Note: the PDK is modified. The flow below ran on ASAP7 with modified .lib files, in which the cells' delays, pin capacitances and power were randomly rescaled. The results are therefore not those of the original ASAP7. The other PDK files (.lef, .gds, wire RC) are unchanged.

**src/rtl/fir_mac_seq_if.sv**
```systemverilog
// Sample, coefficient-write and filtered-output signals of the sequential FIR engine.
interface fir_mac_seq_if #(
    parameter int unsigned DATA_BITS = 16,
    parameter int unsigned COEF_BITS = 12,
    parameter int unsigned OUT_BITS  = 32
);
    logic                        data_in_vld;
    logic signed [DATA_BITS-1:0] data_in;
    logic                        coef_wr_en;
    logic [7:0]                  coef_wr_addr;
    logic signed [COEF_BITS-1:0] coef_wr_data;
    logic                        busy;
    logic                        overrun;
    logic                        coef_wr_drop;
    logic signed [OUT_BITS-1:0]  data_out;
    logic                        data_out_vld;

    // Producer side: supplies samples and coefficients, consumes results
    modport master (
        output data_in_vld, data_in, coef_wr_en, coef_wr_addr, coef_wr_data,
        input  busy, overrun, coef_wr_drop, data_out, data_out_vld
    );

    // Filter side
    modport slave (
        input  data_in_vld, data_in, coef_wr_en, coef_wr_addr, coef_wr_data,
        output busy, overrun, coef_wr_drop, data_out, data_out_vld
    );
endinterface

```
**src/rtl/fir_mac_seq.sv**
```systemverilog
// Time-multiplexed symmetric FIR: one pre-adder, one multiplier and one
// accumulator walk the half-coefficient bank over a circular sample buffer.
module fir_mac_seq #(
    parameter int unsigned DATA_BITS   = 16,
    parameter int unsigned COEF_BITS   = 12,
    parameter int unsigned EXTEND_BITS = 4,
    parameter int unsigned FIR_ORDER   = 16,
    parameter int unsigned OUT_BITS    = DATA_BITS + COEF_BITS + EXTEND_BITS
) (
    input  logic         clk,
    input  logic         rst_n,
    fir_mac_seq_if.slave bus
);
    localparam int unsigned H    = FIR_ORDER / 2;
    localparam int unsigned NTAP = FIR_ORDER + 1;
    localparam int unsigned PB   = DATA_BITS + 1;
    localparam int unsigned MB   = PB + COEF_BITS;
    localparam int unsigned BW   = $clog2(NTAP);
    localparam int unsigned KW   = $clog2(H + 1);

    typedef enum logic [1:0] {S_IDLE, S_MAC, S_DRAIN, S_OUT} state_t;

    state_t                      state_q, state_d;
    logic signed [DATA_BITS-1:0] buf_q  [NTAP];
    logic signed [COEF_BITS-1:0] coef_q [H+1];
    logic [BW-1:0]               wp_q, ra_q, rb_q;
    logic [KW-1:0]               k_q;
    logic                        drain_q;
    logic signed [PB-1:0]        pre_q;
    logic signed [COEF_BITS-1:0] cf_q;
    logic signed [MB-1:0]        prod_q;
    logic signed [OUT_BITS-1:0]  acc_q;

    logic                        accept_c, issue_c, finish_c, coef_ok_c;
    logic signed [PB-1:0]        opb_c, pre_sum_c;
    logic signed [OUT_BITS-1:0]  acc_sum_c;

    // Power-on contents of the half-coefficient bank
    function automatic logic signed [COEF_BITS-1:0] coef_init(input int unsigned idx);
        case (idx)
            0:       return COEF_BITS'(8);
            1:       return COEF_BITS'(-37);
            2:       return COEF_BITS'(64);
            3:       return COEF_BITS'(-57);
            4:       return COEF_BITS'(-12);
            5:       return COEF_BITS'(145);
            6:       return COEF_BITS'(-309);
            7:       return COEF_BITS'(445);
            8:       return COEF_BITS'(1550);
            default: return '0;
        endcase
    endfunction

    function automatic logic [BW-1:0] ptr_inc(input logic [BW-1:0] p);
        return (p == BW'(FIR_ORDER)) ? '0 : p + BW'(1);
    endfunction

    function automatic logic [BW-1:0] ptr_dec(input logic [BW-1:0] p);
        return (p == '0) ? BW'(FIR_ORDER) : p - BW'(1);
    endfunction

    // State register
    always_ff @(posedge clk or negedge rst_n) begin
        if (!rst_n) state_q <= S_IDLE;
        else        state_q <= state_d;
    end

    // Next-state and per-cycle control strobes
    always_comb begin
        state_d  = state_q;
        accept_c = 1'b0;
        issue_c  = 1'b0;
        finish_c = 1'b0;
        unique case (state_q)
            S_IDLE: begin
                if (bus.data_in_vld) begin
                    accept_c = 1'b1;
                    state_d  = S_MAC;
                end
            end
            S_MAC: begin
                issue_c = 1'b1;
                if (k_q == KW'(H)) state_d = S_DRAIN;
            end
            S_DRAIN: begin
                if (drain_q) begin
                    finish_c = 1'b1;
                    state_d  = S_OUT;
                end
            end
            S_OUT:   state_d = S_IDLE;
            default: state_d = S_IDLE;
        endcase
    end

    // Pre-add operands: newest-side tap plus its mirror; centre tap has no mirror
    always_comb begin
        opb_c     = (k_q == KW'(H)) ? '0 : PB'(buf_q[rb_q]);
        pre_sum_c = PB'(buf_q[ra_q]) + opb_c;
        acc_sum_c = acc_q + OUT_BITS'(prod_q);
    end

    assign coef_ok_c = bus.coef_wr_en && (state_q == S_IDLE) && (bus.coef_wr_addr <= 8'(H));

    // Sample buffer, coefficient bank, tap sequencing and MAC pipeline
    always_ff @(posedge clk or negedge rst_n) begin
        if (!rst_n) begin
            for (int unsigned i = 0; i < NTAP; i++) buf_q[i] <= '0;
            for (int unsigned i = 0; i <= H; i++)   coef_q[i] <= coef_init(i);
            wp_q    <= '0;
            ra_q    <= '0;
            rb_q    <= '0;
            k_q     <= '0;
            drain_q <= 1'b0;
            pre_q   <= '0;
            cf_q    <= '0;
            prod_q  <= '0;
            acc_q   <= '0;
        end else begin
            if (accept_c) begin
                buf_q[wp_q] <= bus.data_in;
                wp_q        <= ptr_inc(wp_q);
                ra_q        <= wp_q;
                rb_q        <= ptr_inc(wp_q);
                k_q         <= '0;
                acc_q       <= '0;
            end else begin
                acc_q <= acc_sum_c;
            end
            if (issue_c) begin
                pre_q <= pre_sum_c;
                cf_q  <= coef_q[k_q];
                k_q   <= k_q + KW'(1);
                ra_q  <= ptr_dec(ra_q);
                rb_q  <= ptr_inc(rb_q);
            end else begin
                pre_q <= '0;
                cf_q  <= '0;
            end
            prod_q  <= MB'(pre_q) * MB'(cf_q);
            drain_q <= (state_q == S_DRAIN) && !drain_q;
            if (coef_ok_c) coef_q[KW'(bus.coef_wr_addr)] <= bus.coef_wr_data;
        end
    end

    // Registered status and result outputs
    always_ff @(posedge clk or negedge rst_n) begin
        if (!rst_n) begin
            bus.busy         <= 1'b0;
            bus.overrun      <= 1'b0;
            bus.coef_wr_drop <= 1'b0;
            bus.data_out     <= '0;
            bus.data_out_vld <= 1'b0;
        end else begin
            bus.busy         <= (state_d != S_IDLE);
            bus.overrun      <= bus.data_in_vld && (state_q != S_IDLE);
            bus.coef_wr_drop <= bus.coef_wr_en && !coef_ok_c;
            bus.data_out_vld <= finish_c;
            if (finish_c) bus.data_out <= acc_sum_c;
        end
    end
endmodule
```
**src/flat_wrapper.sv**
```systemverilog
// flat-port wrapper written by rule: the top's interface ports become plain ports
module fir_mac_seq_flat 
#(
    parameter int unsigned DATA_BITS   = 16,
    parameter int unsigned COEF_BITS   = 12,
    parameter int unsigned EXTEND_BITS = 4,
    parameter int unsigned FIR_ORDER   = 16,
    parameter int unsigned OUT_BITS    = DATA_BITS + COEF_BITS + EXTEND_BITS
)
  (clk, rst_n, bus_data_in_vld, bus_data_in, bus_coef_wr_en, bus_coef_wr_addr, bus_coef_wr_data, bus_busy, bus_overrun, bus_coef_wr_drop, bus_data_out, bus_data_out_vld);
  fir_mac_seq_if #(.DATA_BITS(DATA_BITS), .COEF_BITS(COEF_BITS), .OUT_BITS(OUT_BITS)) bus_i ();
  input  logic clk;
  input  logic rst_n;
  input wire logic [$bits(bus_i.data_in_vld)-1:0] bus_data_in_vld;
  input wire logic [$bits(bus_i.data_in)-1:0] bus_data_in;
  input wire logic [$bits(bus_i.coef_wr_en)-1:0] bus_coef_wr_en;
  input wire logic [$bits(bus_i.coef_wr_addr)-1:0] bus_coef_wr_addr;
  input wire logic [$bits(bus_i.coef_wr_data)-1:0] bus_coef_wr_data;
  output wire logic [$bits(bus_i.busy)-1:0] bus_busy;
  output wire logic [$bits(bus_i.overrun)-1:0] bus_overrun;
  output wire logic [$bits(bus_i.coef_wr_drop)-1:0] bus_coef_wr_drop;
  output wire logic [$bits(bus_i.data_out)-1:0] bus_data_out;
  output wire logic [$bits(bus_i.data_out_vld)-1:0] bus_data_out_vld;
  assign bus_i.data_in_vld = bus_data_in_vld;
  assign bus_i.data_in = bus_data_in;
  assign bus_i.coef_wr_en = bus_coef_wr_en;
  assign bus_i.coef_wr_addr = bus_coef_wr_addr;
  assign bus_i.coef_wr_data = bus_coef_wr_data;
  assign bus_busy = bus_i.busy;
  assign bus_overrun = bus_i.overrun;
  assign bus_coef_wr_drop = bus_i.coef_wr_drop;
  assign bus_data_out = bus_i.data_out;
  assign bus_data_out_vld = bus_i.data_out_vld;
  fir_mac_seq #(.DATA_BITS(DATA_BITS), .COEF_BITS(COEF_BITS), .EXTEND_BITS(EXTEND_BITS), .FIR_ORDER(FIR_ORDER), .OUT_BITS(OUT_BITS)) u_core (.clk(clk), .rst_n(rst_n), .bus(bus_i));
endmodule
```
**config.mk**
```make
export PLATFORM = asap7
export DESIGN_NAME = fir_mac_seq_flat
export DESIGN_NICKNAME = d
export VERILOG_FILES = /design/src/rtl/fir_mac_seq_if.sv /design/src/rtl/fir_mac_seq.sv /design/src/flat_wrapper.sv
export SDC_FILE = /design/constraint.sdc
export NUM_CORES = 2
export LEC_CHECK = 0
export ABC_AREA = 0
export BUFFER_PORTS_ARGS = -buffer_cell BUFx2_ASAP7_75t_R
export CAP_MARGIN = 10
export CORE_MARGIN = 2.5
export CORE_UTILIZATION = 25
export CORNER = TC
export DETAILED_ROUTE_END_ITERATION = 7
export PLACE_DENSITY = 0.43
export SETUP_SLACK_MARGIN = 30.0
export SLEW_MARGIN = 10
export SYNTH_ARGS = -nofsm -noshare
export SYNTH_HDL_FRONTEND = slang
export SYNTH_SLANG_ARGS = --single-unit
export TC_NLDM_LIB_FILES = /design/modified/asap7sc7p5t_AO_RVT_TT_nldm_211120.lib /design/modified/asap7sc7p5t_INVBUF_RVT_TT_nldm_220122.lib /design/modified/asap7sc7p5t_OA_RVT_TT_nldm_211120.lib /design/modified/asap7sc7p5t_SIMPLE_RVT_TT_nldm_211120.lib /design/modified/asap7sc7p5t_SEQ_RVT_TT_nldm_220123.lib
```
**constraint.sdc**
```tcl
# times in ps, capacitances in fF
create_clock -name clk -period 2360 [get_ports clk]
set_input_delay 236 -clock clk [delete_from_list [all_inputs] [get_ports clk]]
set_output_delay 236 -clock clk [all_outputs]
set_load 1 [all_outputs]
```
**asap7_excerpts/config.mk**
```make
# From asap7/config.mk (excerpt)
# The design's config.mk overrides what is set with ?=.
export DONT_USE_CELLS          = *x1p*_ASAP7* *xp*_ASAP7*
export DONT_USE_CELLS          += SDF* ICG*
export IO_PLACER_H             ?= M4
export IO_PLACER_V             ?= M5
export PLACE_DENSITY ?= 0.60
export MIN_ROUTING_LAYER       ?= M2
export MIN_CLK_ROUTING_LAYER   ?= M4
export MAX_ROUTING_LAYER       ?= M7
```
**asap7_excerpts/tech.lef**
```lef
# From asap7/lef/asap7_tech_1x_201209.lef (excerpt)
LAYER M2
  TYPE ROUTING ;
  DIRECTION HORIZONTAL ;
  WIDTH 0.018 ;
  PITCH 0.045 0.036 ;
END M2
LAYER M3
  TYPE ROUTING ;
  DIRECTION VERTICAL ;
  PITCH 0.036 ;
  WIDTH 0.018 ;
END M3
LAYER M4
  TYPE ROUTING ;
  DIRECTION HORIZONTAL ;
  PITCH 0.048 ;
  WIDTH 0.024 ;
END M4
LAYER M5
  TYPE ROUTING ;
  DIRECTION VERTICAL ;
  PITCH 0.048 ;
  WIDTH 0.024 ;
END M5
LAYER M6
  TYPE ROUTING ;
  DIRECTION HORIZONTAL ;
  PITCH 0.064 ;
  WIDTH 0.032 ;
END M6
LAYER M7
  TYPE ROUTING ;
  DIRECTION VERTICAL ;
  PITCH 0.064 ;
  WIDTH 0.032 ;
  TYPE ROUTING ;
  DIRECTION VERTICAL ;
END M7
# From asap7/lef/asap7sc7p5t_28_R_1x_220121a.lef (excerpt)
SITE asap7sc7p5t
  CLASS CORE ;
  SIZE 0.054 BY 0.270 ;
END asap7sc7p5t
```
**asap7_excerpts/setRC.tcl**
```tcl
# From asap7/setRC.tcl (excerpt)
# Resistance in kohm and capacitance in fF, per um of wire. Final timing uses extracted values instead.
set_layer_rc -layer M2 -resistance 4.62311E-02 -capacitance 1.84542E-01
set_layer_rc -layer M3 -resistance 3.63251E-02 -capacitance 1.53955E-01
set_layer_rc -layer M4 -resistance 2.03083E-02 -capacitance 1.89434E-01
set_layer_rc -layer M5 -resistance 1.93005E-02 -capacitance 1.71593E-01
set_layer_rc -layer M6 -resistance 1.18619E-02 -capacitance 1.76146E-01
set_layer_rc -layer M7 -resistance 1.25311E-02 -capacitance 1.47030E-01
set_wire_rc -signal -resistance 3.23151E-02 -capacitance 1.73323E-01
set_wire_rc -clock -resistance 5.13971E-02 -capacitance 1.44549E-01
```
**asap7_excerpts/modified/cells.lib**
```liberty
/* Modified .lib (not the original ASAP7 values) */
/* Excerpt of the modified library that the flow read. It holds, for a selection of cell families,
   the type with the most instances after synthesis. It also covers part of the worst setup path
   after layout. Delay tables are given for some arcs of that path, cut to the rows and columns near
   its slews and loads. Where several tables fit an arc's edges, the slowest sets its delay; tables
   that set no delay on this path are left out. Further tables are examples, with their first few
   index points only. All files have the units and conditions of the first. Everything else is left
   out. */
/* /design/modified/asap7sc7p5t_AO_RVT_TT_nldm_211120.lib (modified) */
library (asap7sc7p5t_AO_RVT_TT_nldm_211120) {
  delay_model : table_lookup;
  capacitive_load_unit (1,ff);
  leakage_power_unit : "1pW";
  time_unit : "1ps";
  voltage_unit : "1V";
  nom_voltage : 0.7;
  lu_table_template (delay_template_7x7_x1) {
    variable_1 : input_net_transition;
    variable_2 : total_output_net_capacitance;
  }
  cell (AO211x2_ASAP7_75t_R) {
    area : 0.23328;
    pin (Y) {
      direction : output;
      function : "(A1 * A2) + (B) + (C)";
      timing () {
        related_pin : "A1";
        timing_sense : positive_unate;
        timing_type : combinational;
        cell_fall (delay_template_7x7_x1) {
          index_1 ("10, 20, 40");
          index_2 ("1.44, 2.88, 5.76");
          values ( \
            "26.4607, 30.1262, 36.1802", \
            "28.6305, 32.2909, 38.344", \
            "32.1537, 35.9446, 42.0871" \
          );
        }
      }
    }
    pin (A1) {
      direction : input;
      capacitance : 1.04035;
    }
    pin (A2) {
      direction : input;
      capacitance : 0.980248;
    }
    pin (B) {
      direction : input;
      capacitance : 0.943154;
    }
    pin (C) {
      direction : input;
      capacitance : 0.988849;
    }
  }
  cell (AO21x1_ASAP7_75t_R) {
    area : 0.08748;
    leakage_power () {
      value : 127.4;
    }
    pin (Y) {
      direction : output;
      function : "(A1 * A2) + (B)";
    }
    pin (A1) {
      direction : input;
      capacitance : 0.639429;
    }
    pin (A2) {
      direction : input;
      capacitance : 0.655523;
    }
    pin (B) {
      direction : input;
      capacitance : 0.656348;
    }
  }
}
/* /design/modified/asap7sc7p5t_INVBUF_RVT_TT_nldm_220122.lib (modified) */
library (asap7sc7p5t_INVBUF_RVT_TT_nldm_211120) {
  lu_table_template (delay_template_7x7_x1) {
    variable_1 : input_net_transition;
    variable_2 : total_output_net_capacitance;
  }
  cell (BUFx2_ASAP7_75t_R) {
    area : 0.0729;
    leakage_power () {
      value : 118.691;
    }
    pin (Y) {
      direction : output;
      function : "A";
    }
    pin (A) {
      direction : input;
      capacitance : 0.619764;
    }
  }
  cell (BUFx6f_ASAP7_75t_R) {
    area : 0.1458;
    pin (Y) {
      direction : output;
      function : "A";
      timing () {
        related_pin : "A";
        timing_sense : positive_unate;
        timing_type : combinational;
        cell_rise (delay_template_7x7_x1) {
          index_1 ("80, 160");
          index_2 ("46.08, 92.16");
          values ( \
            "81.7995, 122.475", \
            "94.1714, 134.917" \
          );
        }
      }
    }
    pin (A) {
      direction : input;
      capacitance : 1.39533;
    }
  }
  cell (INVx1_ASAP7_75t_R) {
    area : 0.04374;
    leakage_power () {
      value : 55.2515;
    }
    pin (Y) {
      direction : output;
      function : "!A";
      timing () {
        related_pin : "A";
        timing_sense : negative_unate;
        timing_type : combinational;
        cell_fall (delay_template_7x7_x1) {
          index_1 ("20, 40, 80");
          index_2 ("0.72, 1.44, 2.88");
          values ( \
            "7.88276, 10.432, 14.3533", \
            "10.3498, 13.9016, 19.1749", \
            "13.5389, 18.5, 25.8933" \
          );
        }
      }
    }
    pin (A) {
      direction : input;
      capacitance : 0.51454;
    }
  }
}
/* /design/modified/asap7sc7p5t_OA_RVT_TT_nldm_211120.lib (modified) */
library (asap7sc7p5t_OA_RVT_TT_nldm_211120) {
  lu_table_template (delay_template_7x7_x1) {
    variable_1 : input_net_transition;
    variable_2 : total_output_net_capacitance;
  }
  cell (OA211x2_ASAP7_75t_R) {
    area : 0.11664;
    leakage_power () {
      value : 117.25;
    }
    pin (Y) {
      direction : output;
      function : "(A1 * B * C) + (A2 * B * C)";
    }
    pin (A1) {
      direction : input;
      capacitance : 0.536901;
    }
    pin (A2) {
      direction : input;
      capacitance : 0.568599;
    }
    pin (B) {
      direction : input;
      capacitance : 0.433193;
    }
    pin (C) {
      direction : input;
      capacitance : 0.444899;
    }
  }
  cell (OAI21x1_ASAP7_75t_R) {
    area : 0.11664;
    pin (Y) {
      direction : output;
      function : "(!A1 * !A2) + (!B)";
      timing () {
        related_pin : "A2";
        timing_sense : negative_unate;
        timing_type : combinational;
        cell_rise (delay_template_7x7_x1) {
          index_1 ("5, 10, 20, 40");
          index_2 ("1.44, 2.88");
          values ( \
            "11.7198, 16.729", \
            "12.9361, 17.963", \
            "15.3157, 20.3419", \
            "19.0566, 24.8384" \
          );
        }
      }
    }
    pin (A1) {
      direction : input;
      capacitance : 1.22364;
    }
    pin (A2) {
      direction : input;
      capacitance : 1.04775;
    }
    pin (B) {
      direction : input;
      capacitance : 1.37576;
    }
  }
}
/* /design/modified/asap7sc7p5t_SIMPLE_RVT_TT_nldm_211120.lib (modified) */
library (asap7sc7p5t_SIMPLE_RVT_TT_nldm_211120) {
  lu_table_template (delay_template_7x7_x1) {
    variable_1 : input_net_transition;
    variable_2 : total_output_net_capacitance;
  }
  power_lut_template (power_template_7x7_x1) {
    variable_1 : input_transition_time;
    variable_2 : total_output_net_capacitance;
  }
  cell (AND2x2_ASAP7_75t_R) {
    area : 0.08748;
    leakage_power () {
      value : 148.288;
    }
    pin (Y) {
      direction : output;
      function : "(A * B)";
      timing () {
        related_pin : "B";
        timing_sense : positive_unate;
        timing_type : combinational;
        cell_rise (delay_template_7x7_x1) {
          index_1 ("5, 10");
          index_2 ("1.44, 2.88, 5.76");
          values ( \
            "17.2548, 20.4697, 26.0704", \
            "18.7274, 21.9362, 27.5169" \
          );
        }
      }
    }
    pin (A) {
      direction : input;
      capacitance : 0.396327;
    }
    pin (B) {
      direction : input;
      capacitance : 0.431584;
    }
  }
  cell (FAx1_ASAP7_75t_R) {
    area : 0.20412;
    leakage_power () {
      value : 163.386;
    }
    pin (CON) {
      direction : output;
      function : "(!A * !B) + (!A * !CI) + (!B * !CI)";
      timing () {
        related_pin : "CI";
        timing_sense : negative_unate;
        timing_type : combinational;
        when : "(!A * B)";
        cell_rise (delay_template_7x7_x1) {
          index_1 ("5, 10, 20, 40");
          index_2 ("0.72, 1.44, 2.88, 5.76");
          values ( \
            "14.0822, 18.5127, 27.1927, 44.3864", \
            "15.2549, 19.667, 28.3542, 45.7092", \
            "17.5486, 22.0269, 30.7023, 48.0267", \
            "22.4069, 27.0438, 35.7232, 52.9382" \
          );
        }
      }
    }
    pin (SN) {
      direction : output;
      function : "(A * B * !CI) + (A * !B * CI) + (!A * B * CI) + (!A * !B * !CI)";
    }
    pin (A) {
      direction : input;
      capacitance : 1.91831;
    }
    pin (B) {
      direction : input;
      capacitance : 2.09655;
    }
    pin (CI) {
      direction : input;
      capacitance : 1.56918;
    }
  }
  cell (NAND2x1_ASAP7_75t_R) {
    area : 0.08748;
    leakage_power () {
      value : 95.7973;
    }
    pin (Y) {
      direction : output;
      function : "(!A) + (!B)";
      timing () {
        related_pin : "A";
        timing_sense : negative_unate;
        timing_type : combinational;
        cell_fall (delay_template_7x7_x1) {
          index_1 ("10, 20, 40, 80, 160, 320");
          index_2 ("0.72, 1.44, 2.88");
          values ( \
            "6.96174, 8.64307, 11.9353", \
            "8.40299, 10.3813, 13.8943", \
            "10.4457, 12.8842, 16.9906", \
            "12.8653, 16.2052, 21.4605", \
            "15.0842, 19.8191, 27.1919", \
            "15.5797, 22.5863, 33.2062" \
          );
        }
      }
      internal_power () {
        related_pin : "B";
        rise_power (power_template_7x7_x1) {
          index_1 ("5, 10, 20");
          index_2 ("0.72, 1.44, 2.88");
          values ( \
            "0.180322, 0.187495, 0.193305", \
            "0.173228, 0.178848, 0.185349", \
            "0.166211, 0.170487, 0.176964" \
          );
        }
      }
    }
    pin (A) {
      direction : input;
      capacitance : 1.13871;
    }
    pin (B) {
      direction : input;
      capacitance : 1.13888;
    }
  }
  cell (NOR2x1_ASAP7_75t_R) {
    area : 0.08748;
    leakage_power () {
      value : 88.6278;
    }
    pin (Y) {
      direction : output;
      function : "(!A * !B)";
      timing () {
        related_pin : "A";
        timing_sense : negative_unate;
        timing_type : combinational;
        cell_rise (delay_template_7x7_x1) {
          index_1 ("5, 10, 20");
          index_2 ("0.72, 1.44, 2.88");
          values ( \
            "8.64141, 11.2537, 16.3999", \
            "10.0414, 12.6743, 17.8473", \
            "12.2642, 15.1939, 20.3946" \
          );
        }
      }
      internal_power () {
        related_pin : "B";
        rise_power (power_template_7x7_x1) {
          index_1 ("5, 10");
          index_2 ("0.72, 1.44");
          values ( \
            "0.150533, 0.153484", \
            "0.145761, 0.1503" \
          );
        }
      }
    }
    pin (A) {
      direction : input;
      capacitance : 1.14155;
    }
    pin (B) {
      direction : input;
      capacitance : 1.15959;
    }
  }
  cell (OR3x1_ASAP7_75t_R) {
    area : 0.08748;
    leakage_power () {
      value : 133.362;
    }
    pin (Y) {
      direction : output;
      function : "(A) + (B) + (C)";
      timing () {
        related_pin : "C";
        timing_sense : positive_unate;
        timing_type : combinational;
        cell_fall (delay_template_7x7_x1) {
          index_1 ("10, 20, 40");
          index_2 ("0.72, 1.44, 2.88");
          values ( \
            "25.2944, 28.4236, 33.6003", \
            "27.1114, 30.2362, 35.3915", \
            "30.3198, 33.4755, 38.6665" \
          );
        }
      }
    }
    pin (A) {
      direction : input;
      capacitance : 0.697981;
    }
    pin (B) {
      direction : input;
      capacitance : 0.652613;
    }
    pin (C) {
      direction : input;
      capacitance : 0.652951;
    }
  }
  cell (TIEHIx1_ASAP7_75t_R) {
    area : 0.04374;
    leakage_power () {
      value : 0.850528;
    }
    pin (H) {
      direction : output;
      function : "1";
    }
  }
  cell (XNOR2x2_ASAP7_75t_R) {
    area : 0.16038;
    leakage_power () {
      value : 243.633;
    }
    pin (Y) {
      direction : output;
      function : "(A * B) + (!A * !B)";
      timing () {
        related_pin : "B";
        timing_sense : negative_unate;
        timing_type : combinational;
        when : "!A";
        cell_rise (delay_template_7x7_x1) {
          index_1 ("5, 10");
          index_2 ("1.44, 2.88");
          values ( \
            "23.1247, 25.8328", \
            "24.3847, 27.0746" \
          );
        }
      }
    }
    pin (A) {
      direction : input;
      capacitance : 1.02129;
    }
    pin (B) {
      direction : input;
      capacitance : 0.987365;
    }
  }
}
/* /design/modified/asap7sc7p5t_SEQ_RVT_TT_nldm_220123.lib (modified) */
library (asap7sc7p5t_SEQ_RVT_TT_nldm_220123) {
  lu_table_template (delay_template_7x7) {
    variable_1 : input_net_transition;
    variable_2 : total_output_net_capacitance;
  }
  power_lut_template (passive_power_template_7x1) {
    variable_1 : input_transition_time;
  }
  cell (DFFASRHQNx1_ASAP7_75t_R) {
    area : 0.37908;
    leakage_power () {
      value : 363.579;
    }
    pin (QN) {
      direction : output;
      function : "IQN";
      timing () {
        related_pin : "CLK";
        timing_sense : non_unate;
        timing_type : rising_edge;
        cell_rise (delay_template_7x7) {
          index_1 ("10, 20, 40");
          index_2 ("5.76, 11.52, 23.04, 46.08");
          values ( \
            "73.5629, 95.6565, 137.519, 220.357", \
            "76.6193, 98.7314, 140.452, 223.568", \
            "81.6953, 103.785, 145.649, 228.489" \
          );
        }
      }
    }
    pin (CLK) {
      direction : input;
      capacitance : 0.36569;
      internal_power () {
        when : "(!D * !RESETN * !SETN * !QN)";
        rise_power (passive_power_template_7x1) {
          index_1 ("5, 10, 20");
          values ( \
            "0.234972, 0.232415, 0.228121" \
          );
        }
      }
    }
    pin (D) {
      direction : input;
      capacitance : 0.443726;
    }
    pin (RESETN) {
      direction : input;
      capacitance : 0.584434;
    }
    pin (SETN) {
      direction : input;
      capacitance : 0.852766;
    }
    ff (IQN,IQNN) {
      clear : "!SETN";
      clocked_on : "CLK";
      next_state : "!D";
      preset : "!RESETN";
    }
  }
}
```
Results with the modified .lib:
Word-level counts from Yosys, hierarchy flattened:

Index checks and enable logic that the tools add are counted.

* output and inout bits: 36
* word-level logic and storage cells: 118
* flip-flop bits (word level): 528
* bits of input ports: 40

* $lt $le $gt $ge: 8
* multipliers: 1
* multiplexer cells: 37
* bitwise logic cells: 5
* $add $sub $neg: 6
* reduce and logical (&&, ||, !) cells: 14
* eq/ne operators: 6

Operator list (number)
* 272-bit bitwise mux: 1
* 16-bit binary-select mux with 5-bit select: 2
* 108-bit bitwise mux: 1
* 16-bit demux with 5-bit select: 1
* 16-bit 2-to-1 mux: 5
* 12-bit binary-select mux with 4-bit select: 1
* 12-bit demux with 4-bit select: 1
* 12-bit 2-to-1 mux: 4
* 5-bit 2-to-1 mux: 7
* 17-bit 2-to-1 mux: 2
* 32-bit by 29-bit adder with 32-bit output: 1
* 32-bit 2-to-1 mux: 1
* 17-bit by 12-bit multiplier with 29-bit output: 1
* 6-bit >= comparator, second input constant: 3
* 5-bit NOT with 6-bit output: 3
* 16-bit by 17-bit adder with 17-bit output: 1
* 5-bit by 1-bit adder with 5-bit output, second input constant: 2
* 5-bit == test, second input constant: 2
* 5-bit >= comparator, second input constant: 2
* 4-bit NOT with 5-bit output: 2
* 8-bit by 4-bit less-or-equal comparator with 1-bit output, second input constant: 1
* 4-bit 2-to-1 mux: 2
* 2-bit one-hot mux with 4 select lines: 1
* 1-bit logical AND: 7
* other kinds (13): 23

Longest topological paths before layout:

* word-level depth: 7
* gate-level depth with buffers: 25
* depth with buffers taken out: 22

Least setup slack after synthesis:

No wires, ideal clock.

* kind: register to register
* start point: reg u_core.cf_q[0]
* end point: reg u_core.prod_q[27]
* path slack: 1493.9 ps
* stages on the path, launching flop included: 24
* library setup time: 16.8 ps
* arrival: 849.3 ps
* period minus slack after synthesis: 866.1 ps
* buffers on the path: 3
* required time: 2343.2 ps
* cells stage by stage: DFFASRHQNx1 -> BUFx2 -> BUFx2 -> NOR2x1 -> FAx1 -> XOR2x2 -> FAx1 -> NOR2x1 -> AND2x2 -> OA211x2 -> OR4x1 -> BUFx2 -> OR2x2 -> XOR2x2 -> FAx1 -> AND2x2 -> OR4x1 -> AO22x1 -> AO32x1 -> OA21x2 -> OR4x1 -> OA211x2 -> OA21x2 -> XNOR2x2

* cells in the longest elaborated chain, start to end: 1

Ends and longest elaborated chain
* start: declaration: line fir_mac_seq.sv:30 `logic signed [COEF_BITS-1:0] cf_q;`
* start signal: assignment: line fir_mac_seq.sv:132 `cf_q <= coef_q[k_q];`
* 17-bit by 12-bit multiplier with 29-bit output: line fir_mac_seq.sv:140 `prod_q <= MB'(pre_q) * MB'(cf_q);`
* end signal: assignment: line fir_mac_seq.sv:140
* end: declaration: line fir_mac_seq.sv:31 `logic signed [MB-1:0] prod_q;`

No other way between the ends.
A chain may end at the register's enable or synchronous reset.

Final worst setup path:

* start point: reg u_core.ra_q[0]
* end point: reg u_core.pre_q[15]

* cells in the longest elaborated chain, start to end: 6

Ends and longest elaborated chain
* start: declaration: line fir_mac_seq.sv:26 `logic [BW-1:0] wp_q, ra_q, rb_q;`
* start signal: assignment: line fir_mac_seq.sv:123 `ra_q <= wp_q;`
* start signal: assignment: line fir_mac_seq.sv:134 `ra_q <= ptr_dec(ra_q);`
* 5-bit NOT with 6-bit output (not written as such): line fir_mac_seq.sv:99 `pre_sum_c = PB'(buf_q[ra_q]) + opb_c;`
* 16-bit binary-select mux with 5-bit select: line fir_mac_seq.sv:99
* 16-bit 2-to-1 mux (not written as such) (2 in series): line fir_mac_seq.sv:99
* 16-bit by 17-bit adder with 17-bit output: line fir_mac_seq.sv:99
* 17-bit 2-to-1 mux: line fir_mac_seq.sv:130 `if (issue_c) begin`
* end signal: assignment: line fir_mac_seq.sv:131 `pre_q <= pre_sum_c;`
* end: declaration: line fir_mac_seq.sv:29 `logic signed [PB-1:0] pre_q;`

No other way between the ends. The select of a mux whose other input is x is not followed.

Cells and area after synthesis, for the excerpt's cell types:

Instances and area
* DFFASRHQNx1: number 528, area of all instances 200.154 um^2
* INVx1: number 522, area of all instances 22.832 um^2
* NAND2x1: number 484, area of all instances 42.340 um^2
* NOR2x1: number 459, area of all instances 40.153 um^2
* AO21x1: number 338, area of all instances 29.568 um^2
* OA211x2: number 322, area of all instances 37.558 um^2
* BUFx2: number 271, area of all instances 19.756 um^2
* FAx1: number 173, area of all instances 35.313 um^2
* OR3x1: number 149, area of all instances 13.035 um^2
* AND2x2: number 115, area of all instances 10.060 um^2
* XNOR2x2: number 110, area of all instances 17.642 um^2
* OAI21x1: number 50, area of all instances 5.832 um^2
* BUFx6f: number 10, area of all instances 1.458 um^2
* AO211x2: number 9, area of all instances 2.100 um^2
* TIEHIx1: number 1, area of all instances 0.044 um^2
* types not in the excerpt (28): number 768, area of all instances 86.664 um^2
* total: number 4309, area of all instances 564.508 um^2

Slew, load and delay along the final worst setup path:

With extracted wires. A load is pins plus wire; the timer also models wire resistance, so a delay can differ from the table's value at that load.

* kind: register to register
* launch clock arrival: 127.6 ps

Arc by arc
* DFFASRHQNx1: timing arc CLK to QN, transitions rise to rise, wire delay to the input 0.0 ps, slew at the input 20.4 ps, fanout 23, load 21.95 fF, arc delay 133.8 ps, arrival at the output 261.4 ps
* BUFx3: timing arc A to Y, transitions rise to rise, wire delay to the input 0.5 ps, slew at the input 193.6 ps, fanout 26, load 26.76 fF, arc delay 99.6 ps, arrival at the output 361.4 ps
* BUFx6f: timing arc A to Y, transitions rise to rise, wire delay to the input 12.9 ps, slew at the input 126.3 ps, fanout 88, load 85.43 fF, arc delay 107.7 ps, arrival at the output 481.9 ps
* NAND2x1: timing arc A to Y, transitions rise to fall, wire delay to the input 20.8 ps, slew at the input 203.7 ps, fanout 1, load 0.54 fF, arc delay 13.9 ps, arrival at the output 516.6 ps
* OA211x2: timing arc B to Y, transitions fall to fall, wire delay to the input 0.0 ps, slew at the input 21.0 ps, fanout 1, load 0.70 fF, arc delay 34.2 ps, arrival at the output 550.9 ps
* OR3x1: timing arc C to Y, transitions fall to fall, wire delay to the input 0.1 ps, slew at the input 15.0 ps, fanout 1, load 0.69 fF, arc delay 26.0 ps, arrival at the output 576.9 ps
* OA211x2: timing arc B to Y, transitions fall to fall, wire delay to the input 0.1 ps, slew at the input 12.6 ps, fanout 1, load 1.23 fF, arc delay 33.0 ps, arrival at the output 610.0 ps
* OAI21x1: timing arc A2 to Y, transitions fall to rise, wire delay to the input 0.1 ps, slew at the input 14.9 ps, fanout 2, load 2.69 fF, arc delay 18.3 ps, arrival at the output 628.4 ps
* AO221x1: timing arc B1 to Y, transitions rise to rise, wire delay to the input 0.4 ps, slew at the input 45.9 ps, fanout 3, load 3.74 fF, arc delay 50.9 ps, arrival at the output 679.7 ps
* MAJx2: timing arc C to Y, transitions rise to rise, wire delay to the input 0.6 ps, slew at the input 42.4 ps, fanout 2, load 2.31 fF, arc delay 25.6 ps, arrival at the output 705.9 ps
* NAND2x1: timing arc B to Y, transitions rise to fall, wire delay to the input 0.1 ps, slew at the input 12.9 ps, fanout 1, load 0.94 fF, arc delay 7.4 ps, arrival at the output 713.5 ps
* OA21x2: timing arc B to Y, transitions fall to fall, wire delay to the input 0.1 ps, slew at the input 9.1 ps, fanout 1, load 1.62 fF, arc delay 16.7 ps, arrival at the output 730.2 ps
* FAx1: timing arc CI to CON, transitions fall to rise, wire delay to the input 0.1 ps, slew at the input 11.1 ps, fanout 2, load 2.46 fF, arc delay 25.9 ps, arrival at the output 756.3 ps
* INVx1: timing arc A to Y, transitions rise to fall, wire delay to the input 0.4 ps, slew at the input 48.2 ps, fanout 1, load 1.07 fF, arc delay 12.9 ps, arrival at the output 769.5 ps
* AO211x2: timing arc A1 to Y, transitions fall to fall, wire delay to the input 0.1 ps, slew at the input 14.2 ps, fanout 5, load 4.76 fF, arc delay 34.6 ps, arrival at the output 804.1 ps
* AO211x2: timing arc A1 to Y, transitions fall to fall, wire delay to the input 0.8 ps, slew at the input 25.0 ps, fanout 1, load 0.61 fF, arc delay 27.4 ps, arrival at the output 832.3 ps
* OA211x2: timing arc B to Y, transitions fall to fall, wire delay to the input 0.1 ps, slew at the input 8.6 ps, fanout 2, load 2.46 fF, arc delay 34.7 ps, arrival at the output 867.1 ps
* AOI211x1: timing arc A1 to Y, transitions fall to rise, wire delay to the input 0.5 ps, slew at the input 17.3 ps, fanout 4, load 4.15 fF, arc delay 38.0 ps, arrival at the output 905.7 ps
* AO211x2: timing arc C to Y, transitions rise to rise, wire delay to the input 0.7 ps, slew at the input 67.2 ps, fanout 2, load 1.07 fF, arc delay 39.7 ps, arrival at the output 946.0 ps
* AND3x2: timing arc B to Y, transitions rise to rise, wire delay to the input 0.1 ps, slew at the input 12.6 ps, fanout 2, load 2.45 fF, arc delay 29.0 ps, arrival at the output 975.0 ps
* NAND2x1: timing arc A to Y, transitions rise to fall, wire delay to the input 0.2 ps, slew at the input 17.0 ps, fanout 1, load 1.61 fF, arc delay 10.2 ps, arrival at the output 985.5 ps
* FAx1: timing arc CI to CON, transitions fall to rise, wire delay to the input 0.1 ps, slew at the input 16.6 ps, fanout 1, load 0.94 fF, arc delay 18.1 ps, arrival at the output 1003.7 ps
* XOR2x2: timing arc A to Y, transitions rise to fall, wire delay to the input 0.1 ps, slew at the input 32.1 ps, fanout 1, load 0.93 fF, arc delay 26.1 ps, arrival at the output 1029.8 ps
* XNOR2x2: timing arc B to Y, transitions fall to rise, wire delay to the input 0.1 ps, slew at the input 8.3 ps, fanout 1, load 0.46 fF, arc delay 22.1 ps, arrival at the output 1052.0 ps
* AND2x2: timing arc B to Y, transitions rise to rise, wire delay to the input 0.0 ps, slew at the input 6.9 ps, fanout 1, load 0.48 fF, arc delay 15.6 ps, arrival at the output 1067.7 ps

* arrival: 1067.7 ps
* required time: 2471.0 ps
* path slack: 1403.3 ps

Results with the modified .lib:
==> flow_summary.yaml <==
timing:
  slew_headroom_pct: 10.21
  worst_slew_pin_slew_ps: 287.3
  rsz0062_at_grt: "false"
  setup_tns_ps: 0
  hold_violations: 0
  fin_worst_skew_ps: 20.00
  fmax_mhz: 1045
  fin_crit_ps: 956.7
  setup_viol_count_final: 0
  post-route-period-util_pct: 40.54
  slew_viol_final: 0
critical_path:
  path_cells: "BUFx3 -> BUFx6f -> NAND2x1 -> OA211x2 -> OR3x1 -> OA211x2 -> OAI21x1 -> AO221x1 -> MAJx2 -> NAND2x1 -> OA21x2 -> FAx1 -> INVx1 -> AO211x2 -> AO211x2 -> OA211x2 -> AOI211x1 -> AO211x2 -> AND3x2 -> NAND2x1 -> FAx1 -> XOR2x2 -> XNOR2x2 -> AND2x2"
  slowest_stage: "DFFASRHQNx1"
  timing.rr.start: "u_core.ra_q[0]"
  worstSetupPathType: "flop to flop"
  cp.required_ps: 2471
  max_stage_delay_ps: 134
  worstSetupEndpointType: "flop"
  startpoint: "u_core.ra_q[0]"
  crit_fanout: 88
  crit_path_start_kind: "flop"
  worst_ep_arrival_time_ps: 1068
final_layout:
  layout.nets: 4895
  drive_above_1_share_pct: 26.94
  diodes: 0
  n_fill_cell: 10260
  register_area_sq_um: 200.2
  syn2layout_area_growth_pct: 6.785
  multi_input_area_sq_um: 316.9
die:
  core-area_sq_um: 2243
  initial_core_util_pct: 25.17
  die_x_um: 52.52
  die_h_um: 52.52
  io_pins: 76
  rows: 175
  dieArea_sq_um: 2758
synthesis:
  syn_area_sq_um: 564.5
  postSynth.asyncResetShare_pct: 100.0
  yosysUniqueCellTypes: 43
  ys_warn_count: 1
  syn_avg_cell_area_sq_um: 0.1310
  ys_seq_area_share_pct: 35.46
  synth.ff_latch_count: 528
  synthFlopType: "DFFASRHQNx1"
  synth_cells: 4309
clocking:
  postCtsSetupBuffers: 0
  clockBufferDepth: 3
  tritoncts: "done"
  cts-htree-levels: 1
  cts_made_buffers: 30
  cts.sinks: 528
  hold_buffers: 0
  path_clk_slew_ps: 22
  clk_latency_ps: 136
  cts-root-buf: "BUFx16f"
  cts_repair_resize_count: 0
min_path:
  min_path_type: "flop to flop"
  min_from: "u_core.drain_q"
detailed_routing:
  ant_nets: 0
  drt_iter0_markers: 956
  drc: 0
  route.m3.wl_um: 6966
  drt-pass1-iter-count: 4
  wl_m2_um: 6665
  wl_per_cell_um: 2.877
  detail_route.wirelength_um: 14800
  num_vias: 38820
  viasPerCell: 7.546
  dr_wl_m4_um: 892
global_route:
  grt.total_usage_pct: 6.208
  grt_overflow: 0
  grt_pass1_vias: 33640
  grt_max_degree: 89
  grt_pass1_wl_um: 21550
placed_design:
  hpwl_um: 9774
  io_buffers: 75
  gp_congestion: 0.5533
run_status:
  outcome: "finished, final reports clean"
job:
  maxCapViolations: 0
## cell usage in the layout (no fill, tap or decap), types with 115 or more instances in the layout
| cell type | n |
|---|---|
| AND2x2 | 115 |
| AO21x1 | 338 |
| DFFASRHQNx1 | 528 |
| FAx1 | 173 |
| INVx1 | 524 |
| NAND2x1 | 484 |
| NOR2x1 | 459 |
| OA211x2 | 322 |
| OA21x2 | 292 |
| OR3x1 | 149 |
| TIEHIx1 | 528 |
## stage by stage
| stage | hold WS [ps] | worst slack (ps) | util (%) | cell area (sq um) | std cells |
|---|---|---|---|---|---|
| after floorplan | 55.39 | 1494 | - | 587.6 | 4836 |
| after global placement | 57.59 | 1419 | 26.14 | 586.4 | 5086 |
| after detailed placement | 58.91 | 1416 | 26.14 | 586.4 | 5086 |
| after CTS | 55.16 | 1408 | 26.87 | 602.6 | 5142 |
| after global routing | 59.58 | 1378 | 26.88 | 602.8 | 5144 |
| final | 58.84 | 1403 | 26.88 | 602.8 | 5144 |
## flip-flops by register name, indices dropped and copies added, names as in the netlist, 12 cells and up
signal	flops
u_core.buf_q	272
u_core.coef_q	108
u_core.acc_q	32
u_core.bus.data_out	32
u_core.prod_q	29
u_core.pre_q	17
u_core.cf_q	12
## final timing paths
| check | endpoint | slack (ps) | depth (start not counted) |
|---|---|---|---|
| worst max-delay path | u_core.pre_q[15] | 1403 | 24 |
| worst min-delay path | u_core.drain_q | 59 | 1 |
| worst max register to register | u_core.pre_q[15] | 1403 | 24 |
| worst min register to register | u_core.drain_q | 59 | 1 |
| max in group asynchronous | u_core.buf_q[207] | 1762 | 4 |
| min in group asynchronous | u_core.bus.data_out[5] | 138 | 1 |
## synth_stat cells (9+ instances only)
cell type,count,share of area [%]
AND2x2,115,1.8
AND3x1,88,1.4
AND4x1,16,0.29
AO211x2,9,0.37
AO21x1,338,5.2
AO221x1,14,0.36
AO32x1,19,0.39
AOI21x1,13,0.27
BUFx2,271,3.5
BUFx3,25,0.39
BUFx6f,10,0.26
DFFASRHQNx1,528,35
FAx1,173,6.3
INVx1,522,4.0
MAJx2,62,1.4
NAND2x1,484,7.5
NAND3x1,11,0.31
NOR2x1,459,7.1
OA211x2,322,6.7
OA21x2,292,5.3
OA31x2,12,0.46
OAI21x1,50,1.0
OR2x2,82,1.3
OR3x1,149,2.3
OR4x1,24,0.43
XNOR2x2,110,3.1
XOR2x2,73,2.1
## metal layers
| metal | share of wire [%] | GRT usage (%) |
|---|---|---|
| M7 | 0 | 0 |
| M6 | 0 | 0 |
| M5 | 1.8 | 0.7825 |
| M4 | 6.0 | 1.072 |
| M3 | 47 | 12.12 |
| M2 | 45 | 16.16 |
## critical path: cells and delay by family (launching register included)
family | cells | cell delay (ps)
compound gates | 10 | 327
buf+inv | 3 | 220
flops | 1 | 134
simple gates | 6 | 102
fa+ha+maj | 3 | 70
xor+xnor | 2 | 48
## final cells by class
type / instances / share of cell area, %
clock buffer: 38 / 2.274
clock inverter: 18 / 0.4257
inverter: 522 / 3.790
multi-input combinational: 2946 / 52.58
sequential: 528 / 33.20
tap: 438 / 2.119
tie: 528 / 3.831
timing repair buffer: 126 / 1.780
## cell families (layout without fill, tap and decap cells)
family / Yosys count / count (layout) / synth area share [%]
and+or+nand+nor: 1436 / 1436 / 22.55
AOI/OAI and AO/OA: 1092 / 1092 / 20.70
buffers and inverters: 834 / 704 / 8.391
DFF: 528 / 528 / 35.46
adders and majority gates: 235 / 235 / 7.697
xor gates and xnor gates: 183 / 183 / 5.199
other: 1 / 528 / 0.007748
Power is left out: the tool's default activity adds up to more than one toggle a clock period on the data nets, which glitch-free logic cannot reach.
